**config.mk**
```make
export PLATFORM = ihp-sg13g2
export DESIGN_NAME = v_bb_requester
export DESIGN_NICKNAME = d
export VERILOG_FILES = /design/src/rtl/v_bb_requester.sv
export SDC_FILE = /design/constraint.sdc
export NUM_CORES = 1
export LEC_CHECK = 0
export ABC_AREA = 0
export BUFFER_PORTS_ARGS = -buffer_cell sg13g2_buf_4
export CAP_MARGIN = 20
export CORE_MARGIN = 22
export CORE_UTILIZATION = 45
export DETAILED_ROUTE_END_ITERATION = 7
export PLACE_DENSITY = 0.69
export SLEW_MARGIN = 15
export SYNTH_ARGS = -nofsm -noshare
export SYNTH_HDL_FRONTEND = slang
export SYNTH_SLANG_ARGS = --single-unit
```
**constraint.sdc**
```tcl
create_clock -name CLK -period 3.9 [get_ports CLK]
set_clock_uncertainty 0.1 [all_clocks]
set_input_delay 0.195 -clock CLK [delete_from_list [all_inputs] [get_ports CLK]]
set_output_delay 0.195 -clock CLK [all_outputs]
set_load 0.02 [all_outputs]
```
**src/rtl/v_bb_requester.sv**
```systemverilog
// Requester stage: issues one REQ per accepted command, tracks in-flight requests
// against credits, and buffers ACK data in a response FIFO. Optional watchdog: REQ_TIMEOUT_EN.
module v_bb_requester #(
    parameter int MAX_OUTSTANDING = 4,
    parameter int FIFO_DEPTH      = 4,
    parameter int TIMEOUT         = 16
) (
    input  logic       CLK,
    input  logic       RST_N,
    input  logic       CMD_VALID,
    output logic       CMD_READY,
    output logic       REQ,
    input  logic       ACK,
    input  logic [2:0] DATA,
    output logic       RSP_VALID,
    input  logic       RSP_READY,
    output logic [2:0] RSP_DATA,
    output logic [2:0] OUTSTANDING,
    output logic       IDLE,
    output logic       ERR
);
    localparam int AW = $clog2(FIFO_DEPTH);
    localparam int CW = AW + 1;

    typedef enum logic [1:0] {
        S_IDLE   = 2'd0,
        S_ACTIVE = 2'd1,
        S_DRAIN  = 2'd2,
        S_ERR    = 2'd3
    } state_t;

    state_t          state_q, state_d;
    logic [2:0]      out_q, out_d;
    logic [CW-1:0]   cnt_q, cnt_d;
    logic [AW-1:0]   wr_q, wr_d, rd_q, rd_d;
    logic [2:0]      mem_q [FIFO_DEPTH];
    logic            req_q;
    logic            rdy_q, rdy_d;

    logic in_err_s, accept_s, ack_ok_s, spurious_s, push_s, pop_s, timeout_s;

    assign in_err_s   = (state_q == S_ERR);
    assign accept_s   = CMD_VALID & rdy_q;
    assign ack_ok_s   = ACK & ~in_err_s & (out_q != 3'd0);
    assign spurious_s = ACK & ~in_err_s & (out_q == 3'd0);
    assign push_s     = ack_ok_s;
    assign pop_s      = (cnt_q != CW'(1'b0)) & RSP_READY;

`ifdef REQ_TIMEOUT_EN
    logic [7:0] wd_q, wd_d;

    // Watchdog: counts cycles without a valid ACK while requests are in flight
    always_comb begin
        wd_d = wd_q;
        if (in_err_s || (out_q == 3'd0) || ack_ok_s) begin
            wd_d = 8'd0;
        end else if (wd_q != 8'(TIMEOUT)) begin
            wd_d = wd_q + 8'd1;
        end else begin
            wd_d = wd_q;
        end
    end

    // Watchdog register
    always_ff @(posedge CLK or negedge RST_N) begin
        if (!RST_N) begin
            wd_q <= 8'd0;
        end else begin
            wd_q <= wd_d;
        end
    end

    assign timeout_s = (wd_q == 8'(TIMEOUT)) & ~in_err_s;
`else
    assign timeout_s = 1'b0;
`endif

    // Next-state: credit counter, FIFO pointers, FSM and registered ready
    always_comb begin
        out_d   = out_q;
        cnt_d   = cnt_q;
        wr_d    = wr_q;
        rd_d    = rd_q;
        state_d = state_q;
        rdy_d   = 1'b0;

        case ({accept_s, ack_ok_s})
            2'b10:   out_d = out_q + 3'd1;
            2'b01:   out_d = out_q - 3'd1;
            default: out_d = out_q;
        endcase

        case ({push_s, pop_s})
            2'b10:   cnt_d = cnt_q + CW'(1'b1);
            2'b01:   cnt_d = cnt_q - CW'(1'b1);
            default: cnt_d = cnt_q;
        endcase

        if (push_s) begin
            wr_d = wr_q + AW'(1'b1);
        end else begin
            wr_d = wr_q;
        end
        if (pop_s) begin
            rd_d = rd_q + AW'(1'b1);
        end else begin
            rd_d = rd_q;
        end

        // Non-error state is derived from the post-edge occupancy
        case (state_q)
            S_ERR: state_d = S_ERR;
            default: begin
                if (spurious_s || timeout_s) begin
                    state_d = S_ERR;
                end else if (out_d != 3'd0) begin
                    state_d = S_ACTIVE;
                end else if (cnt_d != CW'(1'b0)) begin
                    state_d = S_DRAIN;
                end else begin
                    state_d = S_IDLE;
                end
            end
        endcase

        rdy_d = (state_d != S_ERR) &&
                (out_d < 3'(MAX_OUTSTANDING)) &&
                ((8'(out_d) + 8'(cnt_d)) < 8'(FIFO_DEPTH));
    end

    // State, credit and FIFO registers
    always_ff @(posedge CLK or negedge RST_N) begin
        if (!RST_N) begin
            state_q <= S_IDLE;
            out_q   <= 3'd0;
            cnt_q   <= CW'(1'b0);
            wr_q    <= AW'(1'b0);
            rd_q    <= AW'(1'b0);
            req_q   <= 1'b0;
            rdy_q   <= 1'b0;
            for (int i = 0; i < FIFO_DEPTH; i++) begin
                mem_q[i] <= 3'd0;
            end
        end else begin
            state_q <= state_d;
            out_q   <= out_d;
            cnt_q   <= cnt_d;
            wr_q    <= wr_d;
            rd_q    <= rd_d;
            req_q   <= accept_s;
            rdy_q   <= rdy_d;
            if (push_s) begin
                mem_q[wr_q] <= DATA;
            end else begin
                mem_q[wr_q] <= mem_q[wr_q];
            end
        end
    end

    assign CMD_READY   = rdy_q;
    assign REQ         = req_q;
    assign RSP_VALID   = (cnt_q != CW'(1'b0));
    assign RSP_DATA    = mem_q[rd_q];
    assign OUTSTANDING = out_q;
    assign IDLE        = (state_q == S_IDLE);
    assign ERR         = (state_q == S_ERR);
endmodule
```
## Word level (Yosys, flattened, before mapping)

Cells that the tools add are included.

| operators by class | value |
|---|---|
| magnitude comparators | 5 |
| add/subtract/negate cells | 7 |
| reductions and logical operators | 9 |
| mux-type cells | 17 |
| bitwise logic cells | 8 |
| equality and inequality tests | 6 |

Operators with widths:

| cell | number |
|---|---|
| bitwise mux 12 bit | 2 |
| two-way mux 3 bit | 5 |
| binary-select mux 3 bit (select 2 bit) | 2 |
| two-way mux 12 bit | 1 |
| case mux 3 bit (2 select lines) | 2 |
| nonzero test 3 bit | 4 |
| two-way mux 2 bit | 4 |
| adder 3 x 1 -> 3 bit (second input constant) | 2 |
| demux 3 bit (select 2 bit) | 1 |
| == test 2 bit (second input constant) | 3 |
| greater-or-equal comparator 3 bit (second input constant) | 2 |
| inverter 2 -> 3 bit | 2 |
| subtractor 3 x 1 -> 3 bit (second input constant) | 2 |
| AND 1 bit | 5 |
| adder 2 x 1 -> 2 bit (second input constant) | 2 |
| adder 3 x 3 -> 4 bit | 1 |
| == test 2 x 1 -> 1 bit (second input constant) | 2 |
| less-than comparator 4 x 3 -> 1 bit (second input constant) | 1 |
| logical AND 1 bit | 3 |
| zero test 3 bit | 1 |
| less-than comparator 3 x 1 -> 1 bit (second input constant) | 1 |
| less-than comparator 3 bit (second input constant) | 1 |
| zero test 2 bit | 1 |
| inequality test 2 bit (second input constant) | 1 |
| inverter 1 bit | 1 |

| storage, ports and cells | value |
|---|---|
| input bits | 8 |
| register bits after elaboration | 26 |
| output and inout bits | 11 |
| word-level logic and storage cells | 63 |

## Depth between registers and ports, before layout

Gate-level depths: netlist of run 1.

| depth | value |
|---|---|
| depth in word-level cells | 14 |
| gate-level depth with buffers | 7 |
| gate-level depth less buffers | 7 |

## Worst setup path after synthesis of run 1

Ideal clock, no wire load.

| timing path | value |
|---|---|
| kind | reg-to-reg |
| start point | register out_q[1] (netlist: OUTSTANDING[1]) |
| end point | register rdy_q (netlist: CMD_READY) |
| cell stages (with the launch flop) | 8 |
| path buffers | 1 |
| data required time | 3.680 ns |
| slack | 2.613 ns |
| setup time | 0.120 ns |
| arrival | 1.067 ns |
| clock period less this slack | 1.287 ns |
| path through | dfrbpq_1 > nor3_2 > nand3b_1 > buf_8 > a21o_2 > a22oi_1 > a21oi_1 > and4_1 |

| between the ends | value |
|---|---|
| cells in the longest elaborated chain, start to end | 12 |
| elaborated cells on any way between the ends | 24 |
| those cells by class | add/sub: 3; order compare: 2; eq/ne: 5; mux: 6; bitwise: 2; reduce/logical: 6 |

RTL lines:

| item | line | RTL |
|---|---|---|
| from (decl) | 33 | `logic [2:0] out_q, out_d;` |
| from (signal assigned) | 146 | `out_q <= out_d;` |
| nonzero test 3 bit * | 44 | `assign ack_ok_s = ACK & ~in_err_s & (out_q != 3'd0);` |
| AND 1 bit * | 44 |  |
| == test 2 x 1 -> 1 bit or == test 2 bit (tied branches) | 93 | `case ({push_s, pop_s})` |
| case mux 3 bit (2 select lines) * | 93 |  |
| via cnt_d[1] | 34 | `logic [CW-1:0] cnt_q, cnt_d;` |
| parallel branches: the longest is 7 deep, another holds adder 3 x 3 -> 4 bit | n/a |  |
| logical AND 1 bit * | 127 | `(out_d < 3'(MAX_OUTSTANDING)) &&` |
| via rdy_d | 38 | `logic rdy_q, rdy_d;` |
| to (signal assigned) | 151 | `rdy_q <= rdy_d;` |
| to (decl) | 38 |  |

Mark *: on every way through the listed nets, which the timed path passes.
A chain may end at the register's enable or synchronous reset.

## Worst setup path after layout of run 1

Ends and elaborated chain as after synthesis.

==> flow_summary.ini, run 1 <==
[floorplanning]
die_h_um = 120
tap_cells = 0
die_x_um = 120
die-area_um2 = 14300
rows = 19
pin_count = 19
core_um2 = 5410
start_util_pct = 47.5

[cts]
hold_buffers = 0
cts_buffers = 5
clock_path_buffers = 2
insertion_delay_ps = 200
cts.sinks = 26
htreeDepth = 2
cts_tree = built
cts-root-buf = buf_4
cts_setup_buffers = 0
clk_pin_slew_worst_paths_ps = 50
cts_resized = 0

[critical_path]
reg2reg_slack_ps = 2410
worstPathMaxFanout = 8
cp.arrival_ps = 1480
critPathLaunchType = register
crit_required_ps = 3890
crit_type = register to register
worstSetupEndpointType = register

[timing]
setup_violations = 0
worst_slew_pin_slew_ps = 364
slew_violations = 0
maxSlewHeadroom_pct = 85.5
fmax_ghz = 0.670
min_period_ps = 1490
hold_violations = 0
post-route-period-util_pct = 38.2
rsz0062_at_grt = false
fin_setup_tns_ps = 0
drv_fanout = 0
fin_ws_ps = 2410

[placed_design]
routabilityCongestion = 0.477
io_buffers = 18
dpl_worst_slack_ps = 2450
dp_hpwl_um = 3270

[global_route]
grt_start_max_net_pins = 9
grt_usage_pct = 4.21
globalRoute.totalOverflow = 0
grt_pass1_wl_um = 6470
grt_antenna_before_repair = 0
grt_pass1_vias = 1066

[synthesis]
ys_warn_count = 1
yosys.area.top_type_share_pct = 49.6
synth_ff_type = dfrbpq_1
yosysTopAreaCell = dfrbpq_1
yosys.cell_types.count = 30
seq_area_frac_synth_pct = 49.6
synth_nets = 131
netlist_area_um2 = 2570
synthesis.instances = 123
ys_seq_elements = 26
synth_area_per_cell_um2 = 20.9
synth.area.top_cells = dfrbpq_1, mux2_1, mux4_1

[layout]
layout_common_cells = dfrbpq_1, buf_4, mux2_1, nand2_1
fin_nets = 155
fill_cells = 290
area_growth_pct = 11.9
layout_commonest_cell = dfrbpq_1
post-route-util_pct = 53.1
num_antenna_cells = 0
drive_above_1_share_pct = 21.1

[routing]
drtPass1Iterations = 4
antenna_left = 0
routedWlPerCell_um = 27.9
first_iter_violations = 37
wirelength_um = 4110
via_count = 988
viasPerCell = 6.72
drcViolationCount = 0

[power_and_ir_drop]
peakVddDrop_v = 0.00446
powerDensity_nw_per_um2 = 440
p_leak_nw = 177

[outcome]
status = completed

[job]
cap_viol_max_count = 0

[min_path]
hp-class = input pin to register
## cell families (layout without fill, tap and decap cells)
family / Yosys count / count (layout) / share of synthesized area [%]
muxes: 23 / 23 / 21.1
and+or+nand+nor: 39 / 39 / 14.3
AOI/OAI and AO/OA: 16 / 16 / 6.49
buffers and inverters: 11 / 35 / 3.95
xor gates and xnor gates: 8 / 8 / 4.52
DFF: 26 / 26 / 49.6
## cells in the mapped netlist, types with 3 or more instances
library cell	count
nor2b_1	4
dfrbpq_1	26
nand2_1	9
inv_1	6
a21oi_1	7
xnor2_1	7
nor2_1	8
nand3_1	4
mux4_1	6
buf_1	3
mux2_2	3
o21ai_1	3
mux2_1	14
## power by group
part / internal [mW] / total [mW] / switching [mW]
sequential: 0.543 / 0.639 / 0.0955
combinational: 0.305 / 0.520 / 0.215
clock: 0.0489 / 0.104 / 0.0554
total: 0.898 / 1.26 / 0.366
## cell type report
class / instances / area, µm² / area share (%)
clock buffer: 5 / 72.6 / 2.53
clock inverter: 2 / 10.9 / 0.379
inverter: 6 / 32.7 / 1.14
multi-input combinational: 86 / 1190 / 41.5
sequential: 26 / 1270 / 44.3
timing repair buffer: 22 / 290 / 10.1
## flip-flops by register name (all words and copies together), names as in the netlist
| name | flops |
|---|---|
| rd_q | 2 |
| cnt_q | 3 |
| REQ | 1 |
| wr_q | 2 |
| CMD_READY | 1 |
| state_q | 2 |
| OUTSTANDING | 3 |
| mem_q | 12 |
## stage by stage
step	hold WS [ps]	power (mW)	instances	area [µm²]
3_3_place_gp	224	1.16	140	2790
4_1_cts	81.6	1.28	147	2870
3_5_place_dp	224	1.17	140	2790
6_report	85.2	1.26	147	2870
2_1_floorplan	192	1.01	123	2570
5_1_grt	85.9	1.34	147	2870
## routing by layer
metal / vias to the layer above / routed length, µm / GRT usage, %
Metal5: - / 0 / 0
Metal4: 0 / 34 / 0
Metal3: 12 / 2010 / 7.46
Metal2: 464 / 2060 / 9.65
Metal1: 512 / - / -
## worst max-delay path, stage by stage (launching register included)
cell and delay (ps):
dfrbpq_1 270, nor3_2 100, nand3b_1 350, a21o_2 220
a22oi_1 140, a21oi_1 100, and4_1 100
## final timing paths
| path | cells past startpoint | endpoint | from |
|---|---|---|---|
| setup / recovery | 6 | CMD_READY | OUTSTANDING[1] |
| hold reg to reg | 1 | mem_q[6] | mem_q[6] |
| max in group asynchronous | 3 | mem_q[3] | RST_N |
| hold / removal | 3 | rd_q[1] | RSP_READY |
| min in group asynchronous | 1 | OUTSTANDING[0] | RST_N |
| setup reg to reg | 6 | CMD_READY | OUTSTANDING[1] |
Power figures use the tool's default switching activity.
==> run 2: changes to the inputs <==
--- a/config.mk
+++ b/config.mk
@@ -5,13 +5,13 @@
 export SDC_FILE = /design/constraint.sdc
 export NUM_CORES = 1
 export LEC_CHECK = 0
-export ABC_AREA = 0
+export ABC_AREA = 1
 export BUFFER_PORTS_ARGS = -buffer_cell sg13g2_buf_4
 export CAP_MARGIN = 20
 export CORE_MARGIN = 22
 export CORE_UTILIZATION = 45
 export DETAILED_ROUTE_END_ITERATION = 7
-export PLACE_DENSITY = 0.69
+export PLACE_DENSITY = 0.72
 export SLEW_MARGIN = 15
 export SYNTH_ARGS = -nofsm -noshare
 export SYNTH_HDL_FRONTEND = slang
==> constraint.sdc (replaced) <==
create_clock -name CLK -period 1.27 [get_ports CLK]
set_clock_uncertainty 0.1 [all_clocks]
set_input_delay 0.0635 -clock CLK [delete_from_list [all_inputs] [get_ports CLK]]
set_output_delay 0.0635 -clock CLK [all_outputs]
set_load 0.02 [all_outputs]
==> flow_summary.ini, run 2 <==
[synthesis]
yosys.cell_types.count = 19
synth_most_common_cell = nand2_1
synth_nets = 171
synthesis.instances = 163
yosys.area.top_type_share_pct = 51.9
synth.area.top_cells = dfrbpq_1, nand2_1, o21ai_1
netlist_area_um2 = 2450
seq_area_frac_synth_pct = 51.9
synth.top_cells.by_count = nand2_1, dfrbpq_1, inv_1
synth_ff_type = dfrbpq_1
yosysTopAreaCell = dfrbpq_1
ys_seq_elements = 26
synth_area_per_cell_um2 = 15.1
ys_warn_count = 1

[power_and_ir_drop]
power_switching_mw = 1.31
peakVddDrop_v = 0.0104
pwr-share-seq_pct = 47.2
power.total_mw = 3.74
p_int_mw = 2.44
clkPwrFrac_pct = 8.7
p_leak_nw = 156
p_comb_share_pct = 44.1
switching_share_pct = 34.9
powerDensity_nw_per_um2 = 1220

[routing]
routedWlPerCell_um = 23.7
wl_metal2_um = 2840
drcViolationCount = 0
via_count = 1324
routed-wl-metal3_um = 1980
first_iter_violations = 102
wirelength_um = 5120
viasPerCell = 6.13
drtPass1Iterations = 4
wl_metal4_um = 303
antenna_left = 0

[layout]
fin_nets = 224
fill_cells = 288
largest_reg_flops = 12
layout_commonest_cell = nand2_1
num_antenna_cells = 0
area_growth_pct = 25.4
post-route-util_pct = 58.4
final_area_um2 = 3080
drive_above_1_share_pct = 22.2
largest-register = mem_q
layout_common_cells = nand2_1, buf_1, buf_4, dfrbpq_1, inv_1

[critical_path]
reg2reg_depth = 9
crit_required_ps = 1250
worst-path-buf-inv = 1
critPathLaunchType = register
cp.depth = 9
crit_chain = nand2_2 > nand2_2 > nor2_2 > buf_2 > nand4_1 > nand2_1 > xnor2_1 > nand3_1 > nand2b_1
worstSetupEndpointType = register
cp.arrival_ps = 1270
slowest_stage = dfrbpq_2
crit_family = simple AND/OR/NAND/NOR gates
worstPathMaxFanout = 4
crit_type = register to register
critPathMaxStageDelay_ps = 200
crit_path_frequent_cell = nand2_2

[placed_design]
dpl_worst_slack_ps = -51.8
dp_hpwl_um = 3810
postPlaceCellArea_um2 = 2810
io_buffers = 18
routabilityCongestion = 0.502

[floorplanning]
die_h_um = 118
tap_cells = 0
start_util_pct = 46.5
pin_count = 19
core_um2 = 5270
rows = 19
die_x_um = 118
die-area_um2 = 13900

[global_route]
grt_pass1_vias = 1283
globalRoute.totalOverflow = 0
grt_antenna_before_repair = 0
grt_usage_pct = 5.31
grt_start_max_net_pins = 9
grt_pass1_wl_um = 8120

[cts]
cts.sinks = 26
cts-root-buf = buf_4
clock_path_buffers = 2
insertion_delay_ps = 200
htreeDepth = 2
clk_pin_slew_worst_paths_ps = 50
cts_tree = built
cts_buffers = 5

[timing]
slew_violations = 0
worst_slew_pin_slew_ps = 238
rsz0062_at_grt = true
post-route-period-util_pct = 102
fmax_ghz = 0.771
maxSlewHeadroom_pct = 90.5
drv_fanout = 0
setup_violations = 3
hold_violations = 0
min_period_ps = 1300
fin_ws_ps = -27.1

[job]
cap_viol_max_count = 0

[min_path]
hp-class = input pin to register
holdPathStages = 3

[outcome]
violations = negative setup slack
status = finished, violations left
==> run 2: path summary, 6_finish.rpt <==
check | slack [ps] | to | startpoint
max | -30 | state_q[0] | state_q[1]
min | 20 | REQ | CMD_VALID
max reg2reg | -30 | state_q[0] | state_q[1]
min reg2reg | 210 | mem_q[11] | mem_q[11]
max in group asynchronous | 420 | mem_q[0] | RST_N
min in group asynchronous | 340 | OUTSTANDING[2] | RST_N
==> run 2: final cells by class <==
class | count | area, µm² | area share (%)
inverters | 21 | 131 | 4.24
clock buffers | 5 | 72.6 | 2.36
flip-flops and latches | 26 | 1280 | 41.6
repair buffers | 47 | 515 | 16.7
multi-input cells | 115 | 1070 | 34.7
clock inverters | 2 | 10.9 | 0.354
==> run 2: cell families after synthesis <==
family,Yosys count,synth area share (%)
XOR/XNOR,7,4.14
flip-flops,26,51.9
buffers and inverters,22,5.17
AND/OR/NAND/NOR,72,24.8
AO/OA/AOI/OAI,36,14.0
==> run 2: metrics by stage <==
stage	hold slack (ps)	setup TNS, ps	std cells
after global routing	12.0	-357	216
after floorplan	60.5	0	163
after global placement	171	0	194
after CTS	5.47	-7.77	209
after detailed placement	175	-88.2	194
final	22.3	-42.2	216
==> run 2: power groups by stage <==
| stage | logic, mW | clock network [mW] | registers, mW |
|---|---|---|---|
| 2_1_floorplan | 0.896 | 0 | 1.77 |
| 3_3_place_gp | 1.40 | 0 | 1.75 |
| 3_5_place_dp | 1.47 | 0 | 1.76 |
| 4_1_cts | 1.55 | 0.335 | 1.75 |
| 5_1_grt | 1.82 | 0.368 | 1.80 |
| 6_report | 1.65 | 0.325 | 1.77 |
==> run 2: metal layers <==
metal   part of all wire [%]  track usage (%)  vias to the layer above
Metal5                     0                0                        -
Metal4                   5.9                0                        0
Metal3                    39             7.28                       42
Metal2                    55             15.0                      617
Metal1                     -                -                      665
==> run 2: what timing repair did <==
action / 4_1_cts / 5_1_grt
setup buffers: 7 / 7
hold buffers: 1 / 0
gates cloned: 0 / 0
endpoints found under the setup margin: 3 / 9
gates resized for setup: 3 / 11
pin swaps: 5 / 9
hold endpoints to repair: 3 / 0
==> run 2: tightest hold or removal path: stages <==
cell and delay [ps]:
buf_4 60, nand2_1 80, inv_1 80
